**src/rtl/mod_exp_seq.sv**
```systemverilog
// Left-to-right square-and-multiply modular exponentiator.
// Ports: clk/reset, start/base/exponent in, busy/done/result out, mul_* multiplier link.
module mod_exp_seq #(
  parameter int               width = 128,
  parameter logic [width-1:0] p     = 128'd37
) (
  input  logic             clk,
  input  logic             reset,
  input  logic             start,
  input  logic [width-1:0] base,
  input  logic [width-1:0] exponent,
  output logic             busy,
  output logic             done,
  output logic [width-1:0] result,
  output logic             mul_start,
  output logic [width-1:0] mul_a,
  output logic [width-1:0] mul_b,
  input  logic [width-1:0] mul_r,
  input  logic             mul_done
);

  localparam int iw = (width > 1) ? $clog2(width) : 1;
  localparam logic [width-1:0] one_mod_p = width'(1) % p;

  typedef enum logic [2:0] {
    s_idle,
    s_scan,
    s_sqr,
    s_sqr_w,
    s_mul,
    s_mul_w,
    s_fin
  } state_t;

  state_t           state;
  state_t           state_nx;
  logic [width-1:0] acc;
  logic [width-1:0] base_q;
  logic [width-1:0] exp_q;
  logic [iw-1:0]    idx;
  logic [width-1:0] result_q;
  logic             idx_last;
  logic             bit_set;

  assign idx_last = (idx == '0);
  assign bit_set  = exp_q[idx];
  assign result   = result_q;

  always_ff @(posedge clk or posedge reset) begin
    if (reset) state <= s_idle;
    else       state <= state_nx;
  end

  always_comb begin
    state_nx = state;
    unique case (state)
      s_idle:  if (start) state_nx = s_scan;
      s_scan: begin
        if (exp_q == '0)  state_nx = s_fin;
        else if (bit_set) state_nx = idx_last ? s_fin : s_sqr;
      end
      s_sqr:   state_nx = s_sqr_w;
      s_sqr_w: begin
        if (mul_done) begin
          if (bit_set)       state_nx = s_mul;
          else if (idx_last) state_nx = s_fin;
          else               state_nx = s_sqr;
        end
      end
      s_mul:   state_nx = s_mul_w;
      s_mul_w: begin
        if (mul_done) state_nx = idx_last ? s_fin : s_sqr;
      end
      s_fin:   state_nx = s_idle;
      default: state_nx = s_idle;
    endcase
  end

  // idx is only decremented after the idx==0 test, so it never wraps.
  // result is loaded on the edge entering s_fin so it is valid with done.
  always_ff @(posedge clk or posedge reset) begin
    if (reset) begin
      acc      <= '0;
      base_q   <= '0;
      exp_q    <= '0;
      idx      <= '0;
      result_q <= '0;
    end else begin
      unique case (state)
        s_idle: begin
          if (start) begin
            base_q <= base;
            exp_q  <= exponent;
            idx    <= iw'(width - 1);
          end
        end
        s_scan: begin
          if (exp_q == '0) begin
            acc      <= one_mod_p;
            result_q <= one_mod_p;
          end else if (bit_set) begin
            acc <= base_q;
            if (idx_last) result_q <= base_q;
            else          idx      <= idx - 1'b1;
          end else if (!idx_last) begin
            idx <= idx - 1'b1;
          end
        end
        s_sqr_w: begin
          if (mul_done) begin
            acc <= mul_r;
            if (!bit_set) begin
              if (idx_last) result_q <= mul_r;
              else          idx      <= idx - 1'b1;
            end
          end
        end
        s_mul_w: begin
          if (mul_done) begin
            acc <= mul_r;
            if (idx_last) result_q <= mul_r;
            else          idx      <= idx - 1'b1;
          end
        end
        default: ;
      endcase
    end
  end

  // acc only changes on the mul_done edge that leaves a wait state,
  // so operands stay stable for the whole request.
  always_comb begin
    busy      = 1'b0;
    done      = 1'b0;
    mul_start = 1'b0;
    mul_a     = '0;
    mul_b     = '0;
    unique case (state)
      s_idle:  ;
      s_scan:  busy = 1'b1;
      s_sqr: begin
        busy      = 1'b1;
        mul_start = 1'b1;
        mul_a     = acc;
        mul_b     = acc;
      end
      s_sqr_w: begin
        busy  = 1'b1;
        mul_a = acc;
        mul_b = acc;
      end
      s_mul: begin
        busy      = 1'b1;
        mul_start = 1'b1;
        mul_a     = acc;
        mul_b     = base_q;
      end
      s_mul_w: begin
        busy  = 1'b1;
        mul_a = acc;
        mul_b = base_q;
      end
      s_fin:   done = 1'b1;
      default: ;
    endcase
  end

endmodule

```
**config.mk**
```make
export PLATFORM = ihp-sg13g2
export DESIGN_NAME = mod_exp_seq
export DESIGN_NICKNAME = d
export VERILOG_FILES = /design/src/rtl/mod_exp_seq.sv
export SDC_FILE = /design/constraint.sdc
export NUM_CORES = 1
export LEC_CHECK = 0
export ABC_AREA = 1
export BUFFER_PORTS_ARGS = -buffer_cell sg13g2_buf_2
export CORE_UTILIZATION = 40
export CTS_BUF_LIST = sg13g2_buf_4
export CTS_CLUSTER_DIAMETER = 60
export DETAILED_ROUTE_END_ITERATION = 6
export PLACE_DENSITY = 0.65
export SLEW_MARGIN = 20
export SYNTH_ARGS = -nofsm -noshare
export SYNTH_HDL_FRONTEND = slang
export SYNTH_SLANG_ARGS = --single-unit
```
**constraint.sdc**
```tcl
create_clock -name clk -period 10.2 [get_ports clk]
set_input_delay 2.04 -clock clk [delete_from_list [all_inputs] [get_ports clk]]
set_output_delay 2.04 -clock clk [all_outputs]
set_load 0.01 [all_outputs]
```
==> results of run 1 <==
[per-stage QoR]
| stage | cell area (um^2) | hold WS (ns) | utilization (%) | setup WS [ns] | power (mW) |
|---|---|---|---|---|---|
| 5_1_grt | 62400 | 0.302 | 46.9 | 4.99 | 9.79 |
| 3_3_place_gp | 60600 | 0.277 | 45.6 | 5.88 | 8.28 |
| 6_report | 62400 | 0.293 | 46.9 | 5.35 | 9.20 |
| 3_5_place_dp | 60600 | 0.279 | 45.6 | 5.79 | 8.32 |
| 2_1_floorplan | 53900 | 0.275 | - | 3.54 | 6.91 |
| 4_1_cts | 62400 | 0.294 | 46.9 | 5.23 | 9.21 |
[power by group through the flow]
stage                     logic, mW  registers [mW]  clock network (mW)
after floorplan                2.44            4.47                   0
after global placement         3.69            4.58                   0
after detailed placement       3.74            4.58                   0
after CTS                      3.75            4.55               0.904
after global routing           4.18            4.62               0.986
final                          3.75            4.55               0.903
[synthesized netlist by cell type]
cell / instances
buf_8: 24
nand2_1: 906
inv_8: 1
buf_1: 150
o21ai_1: 360
nor3_1: 10
inv_2: 8
nand2b_1: 4
nor2_2: 8
nand4_1: 18
buf_16: 26
nor2b_1: 132
nand3b_1: 1
a22oi_1: 1
inv_1: 375
dfrbpq_1: 522
nor2_1: 453
buf_4: 21
inv_4: 3
a21oi_1: 315
a21oi_2: 1
mux2_1: 27
buf_2: 36
nand3_1: 69
nand2_2: 346
nor4_1: 16
and3_1: 1
[worst reg2reg max path: cells and delay by family (launching register included)]
kind	cells	stage delay [ns]
buf+inv	13	2.58
simple gates	10	0.89
flops	1	0.22
compound gates	1	0.10
[state kept, by name, summed over array words and instances (netlist names)]
register,count
base_q,128
state,3
acc,128
exp_q,128
idx,7
result,128
[path summary, 6_finish.rpt]
path                                to  cells past startpoint
setup / recovery             mul_a[57]                     12
hold / removal              result[38]                      2
setup reg to reg              acc[114]                     24
hold reg to reg             result[38]                      2
max in group asynchronous  result[101]                     10
min in group asynchronous      acc[36]                      3
[layout make-up]
| cell class | count | area [um^2] | share of cell area (%) |
|---|---|---|---|
| Clock buffer | 97 | 1410 | 2.26 |
| Multi-Input combinational cell | 2668 | 22700 | 36.4 |
| Clock inverter | 37 | 336 | 0.538 |
| Sequential cell | 522 | 25600 | 41.0 |
| Timing Repair Buffer | 1212 | 10200 | 16.4 |
| Inverter | 387 | 2150 | 3.45 |
[cell families after synthesis]
group           count (synthesis)
mux                            27
flops                         522
compound gates                677
buf+inv                       644
simple gates                 1964
[per-layer routing]
| layer | vias to the layer above | wire length [um] |
|---|---|---|
| Metal5 | - | 112 |
| Metal4 | 12 | 4760 |
| Metal3 | 631 | 71600 |
| Metal2 | 13000 | 75100 |
| Metal1 | 14500 | - |
==> flow_metrics.py, run 1 <==
metrics = {
    "run_status": {
        "outcome": "finished, violations left",
        "violations": "max-fanout violations",
    },
    "sta": {
        "hold_viol_final": 0,
        "rsz0062_at_grt": "no",
        "fin_crit_sh_pct": 47.6,
        "fmax_ghz": 0.206,
        "fin_skew_ns": 0.0453,
        "fin_tns_setup_ns": 0,
        "finalSetupViolCount": 0,
        "tightest_slew_ns": 0.478,
        "relSlewSlack_pct": 80.9,
        "drv_fanout": 1,
        "drv_slew": 0,
        "period_needed_ns": 4.85,
    },
    "power": {
        "net-switching-power_mw": 3.33,
        "comb_power_share_pct": 40.8,
        "ir_drop_mv": 4.30,
        "power_frac_seq_pct": 49.4,
        "p_sw_share_pct": 36.2,
        "clock_power_share_pct": 9.8,
        "power.density_nw_per_um2": 148,
        "p_int_mw": 5.87,
        "p_leak_nw": 4720,
    },
    "critical_path": {
        "rrSetupSlack_ns": 6.33,
        "cp-start-kind": "flop",
        "crit_buf_inv": 9,
        "crit_path_start": "state[1]",
        "critPathKind": "reg2out",
        "r2r-start": "idx[2]",
        "critPathMostFrequentCell": "buf_1",
        "cp-end-kind": "output port",
        "crit_chain": "inv_1 -> nor2_1 -> nor2_1 -> buf_1 -> buf_1 -> buf_1 -> buf_1 -> buf_1 -> buf_1 -> buf_1 -> nor2b_1 -> buf_2",
        "worst_ep_required_time_ns": 8.16,
        "cp_top_family": "buffers and inverters",
        "crit_arrival_ns": 2.81,
        "worst-path-max-fanout": 8,
        "slowest_delay_ns": 0.31,
        "cpMaxStageDelayCell": "nor2_1",
    },
    "routing": {
        "drtIter0Drc": 1549,
        "routed_wl_mm": 152,
        "wl_per_cell_um": 30.8,
        "drc": 0,
        "drtPass1Iterations": 5,
        "via_per_inst": 5.71,
        "dr_total_vias": 28100,
        "postRouteAntennaNets": 0,
    },
    "floorplan": {
        "core-area_um2": 133000,
        "ioPinCount": 775,
        "nWellTaps": 0,
        "die_w_um": 402,
        "die_area_um2": 162000,
        "rows": 96,
        "die_h_um": 402,
        "start_util_pct": 40.5,
    },
    "cts": {
        "clk_latency_ns": 0.55,
        "ctsHoldBuffers": 0,
        "cts_sinks": 522,
        "path_clk_slew_ns": 0.05,
        "cts.htree.levels": 4,
        "clock-root-buffer": "buf_4",
        "cts_resized": 0,
        "cts_buffer_depth": 3,
        "cts_buffers": 95,
        "cts_tree": "built",
        "cts_setup_buffers": 0,
    },
    "grt": {
        "use_metal2_pct": 26.9,
        "grt_pass1_wl_mm": 216,
        "grt_pass1_vias": 28400,
        "busiest_layer": "Metal2",
        "antenna_found_initial": 1,
        "grt_max_degree": 17,
        "grt_util_all_layers_pct": 11.7,
        "grt.metal3_usage_pct": 20.2,
        "use_metal4_pct": 0.201,
        "grt_overflow_total": 0,
    },
    "hold_path": {
        "hold_start": "result[38]",
        "min_path_type": "reg2reg",
    },
    "synth": {
        "synth-simple-area-share_pct": 29.8,
        "synth_area_leaders": "dfrbpq_1, nand2_1, nand2_2",
        "synthesis.area_um2": 53900,
        "synth_top_area_share_pct": 47.5,
        "ys_warn_count": 1,
        "synth_compound_area_share_pct": 11.4,
        "avgSynthCellArea_um2": 14.1,
        "synthCells": 3834,
        "ys_seq_elements": 522,
        "synth-seq-area-share_pct": 47.5,
        "synth_xor_xnor_area_share_pct": 0,
        "synth_mux_area_share_pct": 0.909,
        "synth_comb_area_leader": "simple AND/OR/NAND/NOR gates",
        "syn_nets": 4222,
        "yosysTopAreaCell": "dfrbpq_1",
        "ys_types": 27,
    },
    "finish": {
        "final_common_cell": "nand2_1",
        "diodes": 0,
        "most-common-layout-cells": "nand2_1, buf_2, dfrbpq_1, nor2_1, buf_1",
        "nets": 5274,
        "final_cells": 4923,
        "drive_above_1_share_pct": 25.8,
        "area_growth_pct": 15.7,
        "final.fill_count": 8202,
    },
    "placed_design": {
        "portBuffers": 774,
        "place_hpwl_mm": 127,
        "place.gp.congestion": 0.649,
        "place_inst": 4789,
    },
    "flow_run": {
        "max_cap_violations": 0,
    },
}
No activity file was read; power rests on OpenSTA's default activity.
==> inputs of run 2 (changes only) <==
Settings changed: ABC_AREA 1 to 0, PLACE_DENSITY 0.65 to not set.
Clock period 10.2 ns to 4.9 ns, I/O delays scaled along.
==> run 2 against run 1 <==
Against the previous run: the flow still finishes with violations (max-fanout violations); count of clock-buffer cells in the layout stayed put; combinational power is 73% higher; die area is 7.9% lower; sequential share of layout area is 3.0 points higher; utilization is 0.88 points higher; area after synthesis is 8.6% lower; cell area is 6.7% lower; clock skew is 0.0016 ns lower; synthesized cell count is 34% lower; sequential power is 100% higher; global-route usage is 0.19 points lower; first-iteration DRC count is 3.9% lower.
==> flow_metrics.py, run 2 <==
metrics = {
    "finish": {
        "final_common_cell": "buf_2",
        "fin_area_um2": 58200,
        "area_growth_pct": 18.1,
        "drive_above_1_share_pct": 26.3,
        "final.fill_count": 7051,
        "regArea_um2": 25600,
        "multiInputGateArea_um2": 20400,
        "final_cells": 3580,
        "diodes": 0,
        "post-route-util_pct": 47.7,
        "nets": 3930,
        "most-common-layout-cells": "buf_2, mux2_1, dfrbpq_1, nand2_1, buf_1",
    },
    "critical_path": {
        "slowest_delay_ns": 0.34,
        "crit_chain": "nor2b_1 -> buf_1 -> buf_1 -> buf_1 -> buf_1 -> buf_1 -> buf_1 -> buf_1 -> a22oi_1 -> inv_1 -> buf_2",
        "crit_buf_inv": 9,
        "reg2reg_depth": 14,
        "worst-path-max-fanout": 8,
        "rrSetupSlack_ns": 1.29,
        "crit_arrival_ns": 2.81,
        "cpMaxStageDelayCell": "nor2b_1",
        "cp_top_family": "buffers and inverters",
        "rr_endpoint": "result[84]",
        "cp-start-kind": "flop",
        "worst_ep_required_time_ns": 3.92,
        "r2r-start": "idx[1]",
        "critPathKind": "reg2out",
        "cp-end-kind": "output port",
        "critPathMostFrequentCell": "buf_1",
    },
    "sta": {
        "drv_slew": 0,
        "rsz0062_at_grt": "no",
        "fin_crit_sh_pct": 77.4,
        "finalSetupViolCount": 0,
        "fin_tns_setup_ns": 0,
        "fin_skew_ns": 0.0437,
        "period_needed_ns": 3.79,
        "hold_viol_final": 0,
        "tightest_slew_ns": 1.05,
        "drv_fanout": 1,
        "fmax_ghz": 0.264,
        "relSlewSlack_pct": 58.2,
    },
    "synth": {
        "synth_comb_area_leader": "multiplexers",
        "avgSynthCellArea_um2": 19.5,
        "synth-seq-area-share_pct": 51.9,
        "synth_xor_xnor_area_share_pct": 0,
        "yosysTopAreaCell": "dfrbpq_1",
        "synthesis.area_um2": 49300,
        "synth_compound_area_share_pct": 8.58,
        "yosys.cell_count.top_type": "mux2_1",
        "syn_nets": 2909,
        "synthCells": 2521,
        "synth_top_area_share_pct": 51.9,
        "synth_mux_area_share_pct": 21.4,
        "ys_seq_elements": 522,
        "synth_common_cells": "mux2_1, dfrbpq_1, nand2_1",
        "synth_area_leaders": "dfrbpq_1, mux2_1, nand2_1",
        "synth-simple-area-share_pct": 11.5,
        "ys_types": 33,
        "ys.flop_type": "dfrbpq_1",
        "ys_warn_count": 1,
    },
    "routing": {
        "dr_total_vias": 22400,
        "drtPass1Iterations": 5,
        "wl_per_cell_um": 38.1,
        "via_per_inst": 6.25,
        "drtIter0Drc": 1488,
        "routed_wl_mm": 137,
        "drc": 0,
        "postRouteAntennaNets": 0,
    },
    "floorplan": {
        "core-area_um2": 122000,
        "die_area_um2": 149000,
        "die_h_um": 386,
        "ioPinCount": 775,
        "start_util_pct": 40.4,
        "nWellTaps": 0,
        "die_w_um": 386,
        "rows": 92,
    },
    "cts": {
        "clk_latency_ns": 0.55,
        "cts_buffer_depth": 3,
        "cts_tree": "built",
        "cts_resized": 0,
        "cts_setup_buffers": 0,
        "ctsHoldBuffers": 0,
        "cts_sinks": 522,
        "cts_buffers": 95,
        "cts.htree.levels": 4,
        "path_clk_slew_ns": 0.05,
        "clock-root-buffer": "buf_4",
    },
    "grt": {
        "antenna_found_initial": 1,
        "grt_util_all_layers_pct": 11.5,
        "grt_pass1_wl_mm": 193,
        "grt_pass1_vias": 23300,
        "grt_max_degree": 17,
        "grt_overflow_total": 0,
    },
    "power": {
        "p_int_mw": 12.0,
        "p_leak_nw": 4330,
        "net-switching-power_mw": 5.49,
        "clock_power_share_pct": 10.6,
        "p_sw_share_pct": 31.4,
        "power_frac_seq_pct": 52.2,
        "comb_power_share_pct": 37.1,
        "power.density_nw_per_um2": 301,
        "ir_drop_mv": 12.3,
    },
    "placed_design": {
        "portBuffers": 774,
        "placed_area_um2": 56400,
        "place_hpwl_mm": 115,
        "place_inst": 3445,
        "place.gp.congestion": 0.631,
    },
    "hold_path": {
        "min_path_cells": 1,
        "min_path_type": "reg2reg",
        "hold_end": "result[27]",
        "hold_start": "result[27]",
    },
    "flow_run": {
        "max_cap_violations": 0,
    },
    "run_status": {
        "outcome": "finished, violations left",
        "violations": "max-fanout violations",
    },
}
run 2: cell types whose count changed in the layout (fill, tap and decap cells not counted), sizes merged, moves of 21 or more:
| cell | change |
|---|---|
| nand2 | -849 |
| mux2 | +509 |
| nor2 | -432 |
| a21oi | -307 |
| inv | -247 |
| and2 | +139 |
| a22oi | +136 |
| nor2b | -121 |
| o21ai | -84 |
| buf | -82 |
| nand3 | -66 |
| nor4 | +23 |
| mux4 | +21 |
run 2: final cells by class:
class | instances | share of cell area [%]
clock buffers | 97 | 2.42
inverters | 139 | 1.32
multi-input cells | 1654 | 35.1
clock inverters | 38 | 0.586
repair buffers | 1130 | 16.6
flip-flops and latches | 522 | 44.0
run 2: worst reg2reg max path, stage delays in order, from the launching register on:
cell	delay, ns
dfrbpq_1	0.19
buf_1	0.17
buf_1	0.24
buf_1	0.24
mux4_1	0.28
mux2_1	0.12
a22oi_1	0.09
and3_2	0.17
a221oi_1	0.10
o21ai_1	0.14
nand3b_1	0.85
buf_8	0.26
buf_1	0.21
buf_1	0.23
mux2_1	0.18
run 2: power by group through the flow:
stage | sequential (mW) | combinational (mW) | clock, mW
after global routing | 9.26 | 7.07 | 2.03
after detailed placement | 9.20 | 6.43 | 0
final | 9.13 | 6.49 | 1.86
after floorplan | 8.64 | 4.57 | 0
after CTS | 9.11 | 6.47 | 1.87
after global placement | 9.21 | 6.38 | 0
run 2: per-layer routing:
| layer | global-route usage (%) | routed length, um | up-vias |
|---|---|---|---|
| Metal2 | 25.3 | 64200 | 10600 |
| Metal1 | - | - | 11300 |
| Metal5 | 0.0986 | 360 | - |
| Metal3 | 20.6 | 67900 | 488 |
| Metal4 | 0.298 | 4130 | 8 |
run 2: logic make-up (layout without fill, tap and decap cells):
family	Yosys count	count (layout)
and+or+nand+nor	664	664
muxes	557	557
DFF	522	522
AOI/OAI and AO/OA	433	433
buffers and inverters	345	1404
run 2: how the worst max path moves through the flow:
stage | depth (start not counted) | startpoint | to | slack, ns
2_1_floorplan | 1 | reset | acc[0] | 1.47
3_3_place_gp | 12 | idx[2] | result[104] | 1.56
3_5_place_dp | 14 | idx[1] | result[84] | 1.26
4_1_cts | 11 | state[2] | mul_b[45] | 1.01
5_1_grt | 11 | state[2] | mul_b[32] | 0.73
6_report | 11 | state[2] | mul_b[38] | 1.11
run 2: metrics by stage:
stage	setup WS, ns	hold slack, ns	total power, mW
global placement	1.56	0.308	15.6
detailed placement	1.26	0.309	15.6
CTS	1.01	0.324	17.5
finish	1.11	0.322	17.5
floorplan	1.47	0.309	13.2
global route	0.733	0.330	18.4
==> inputs of run 3 (changes only) <==
Settings changed: PLACE_DENSITY set to 0.66.
Clock period 4.9 ns to 3.2 ns, I/O delays scaled along.
==> run 3 against run 2 <==
Against the previous run: the run still ends with max-fanout violations unresolved; sequential share of layout area fell by 0.12 points; global-route usage rose by 0.085 points; hold slack got worse by 0.035 ns; count of clock-buffer cells in the layout did not move; critical endpoint is now mul_b[34]; combinational power rose by 54%; critical path type unchanged; via count rose by 0.38%; critical path depth fell by 1; final cell count rose by 0.47%; first-iteration DRC count fell by 11%; utilization rose by 0.13 points; setup slack got worse by 0.84 ns; register-to-register slack got worse by 0.84 ns.
==> flow_metrics.py, run 3 (synthesis gave the netlist of run 2 again) <==
metrics = {
    "sta": {
        "hold_viol_final": 0,
        "whs_ns": 0.287,
        "fin_crit_sh_pct": 91.7,
        "period_needed_ns": 2.93,
        "tightest_slew_ns": 0.541,
        "relSlewSlack_pct": 78.4,
        "rsz0062_at_grt": "no",
        "fin_skew_ns": 0.0269,
        "drv_fanout": 1,
        "drv_slew": 0,
        "finalSetupViolCount": 0,
        "fin_tns_setup_ns": 0,
        "fmax_ghz": 0.341,
    },
    "floorplan": {
        "rows": 92,
        "die_w_um": 386,
        "start_util_pct": 40.4,
        "nWellTaps": 0,
        "core-area_um2": 122000,
        "die_area_um2": 149000,
        "die_h_um": 386,
        "ioPinCount": 775,
    },
    "cts": {
        "clk_latency_ns": 0.54,
        "path_clk_slew_ns": 0.06,
        "cts_sinks": 522,
        "cts.htree.levels": 4,
        "cts_buffer_depth": 3,
        "cts_buffers": 93,
        "cts_tree": "built",
        "clock-root-buffer": "buf_4",
    },
    "routing": {
        "drtPass1Iterations": 5,
        "drtIter0Drc": 1329,
        "dr_total_vias": 22500,
        "drc": 0,
        "postRouteAntennaNets": 0,
        "via_per_inst": 6.25,
        "wl_per_cell_um": 38.3,
        "routed_wl_mm": 138,
    },
    "finish": {
        "regArea_um2": 25600,
        "most-common-layout-cells": "buf_2, mux2_1, dfrbpq_1, nand2_1, buf_1",
        "final_common_cell": "buf_2",
        "area_growth_pct": 18.5,
        "fin_area_um2": 58300,
        "drive_above_1_share_pct": 26.7,
        "final.fill_count": 6953,
        "diodes": 0,
        "nets": 3950,
        "multiInputGateArea_um2": 20400,
    },
    "power": {
        "power_mw": 26.8,
        "power.density_nw_per_um2": 459,
        "ir_drop_mv": 16.9,
        "p_leak_nw": 4340,
    },
    "grt": {
        "antenna_found_initial": 1,
        "grt_overflow_total": 0,
        "grt_pass1_wl_mm": 195,
        "grt_util_all_layers_pct": 11.6,
        "grt_max_degree": 17,
        "grt_pass1_vias": 23400,
    },
    "critical_path": {
        "worst-path-max-fanout": 8,
        "cpMaxStageDelayCell": "dfrbpq_1",
        "worst_ep_required_time_ns": 2.56,
        "crit_arrival_ns": 2.29,
        "crit_chain": "nor2b_1 -> buf_4 -> buf_4 -> buf_1 -> buf_1 -> buf_1 -> buf_1 -> a22oi_1 -> inv_1 -> buf_2",
        "crit_buf_inv": 8,
        "slowest_delay_ns": 0.28,
        "cp-end-kind": "output port",
        "critPathKind": "reg2out",
        "cp_top_family": "buffers and inverters",
        "cp-start-kind": "flop",
        "critPathMostFrequentCell": "buf_1",
    },
    "hold_path": {
        "min_path_type": "in2reg",
    },
    "placed_design": {
        "place_hpwl_mm": 115,
        "placed_area_um2": 56600,
        "place.gp.congestion": 0.630,
        "portBuffers": 774,
    },
    "flow_run": {
        "max_cap_violations": 0,
    },
    "run_status": {
        "outcome": "finished, violations left",
        "violations": "max-fanout violations",
    },
}
==> run 3: layout make-up <==
class / count / area share (%)
inverters: 139 / 1.31
flip-flops and latches: 522 / 43.8
multi-input cells: 1654 / 35.0
clock inverters: 33 / 0.498
clock buffers: 97 / 2.41
repair buffers: 1152 / 16.9
==> run 3: routing by layer <==
metal / vias to the layer above / global-route usage [%] / wire [um]
Metal2: 10700 / 25.7 / 65500
Metal4: 8 / 0.0983 / 3180
Metal3: 461 / 20.9 / 68900
Metal5: - / 0 / 63
Metal1: 11300 / - / -
==> run 3: report_power, final <==
group	internal, mW	switching (mW)
registers	12.2	1.68
logic	5.00	5.03
clock network	1.19	1.64
==> run 3: final timing paths <==
| check | from | endpoint | slack, ns | cells past startpoint |
|---|---|---|---|---|
| worst max-delay path | state[2] | mul_b[34] | 0.27 | 10 |
| worst min-delay path | base[81] | base_q[81] | 0.29 | 2 |
| worst max register to register | idx[1] | result[78] | 0.45 | 13 |
| worst min register to register | result[97] | result[97] | 0.32 | 1 |
| max in group asynchronous | reset | exp_q[97] | 1.91 | 6 |
| min in group asynchronous | reset | exp_q[89] | 0.53 | 3 |
==> run 3: what timing repair did <==
action / 4_1_cts / 5_1_grt
setup buffers: 0 / 2
pin swaps: 0 / 1
endpoints found under the hold margin: 0 / 0
hold buffers: 0 / 0
resized for setup: 2 / 5
endpoints found under the setup margin: 2 / 19
==> run 3: through the flow <==
step	util [%]	cells	setup WS, ns
after global placement	46.4	3465	0.448
final	47.9	3597	0.266
after CTS	47.8	3595	0.109
after detailed placement	46.4	3465	0.433
after floorplan	-	2521	0.114
after global routing	47.9	3597	0.0471
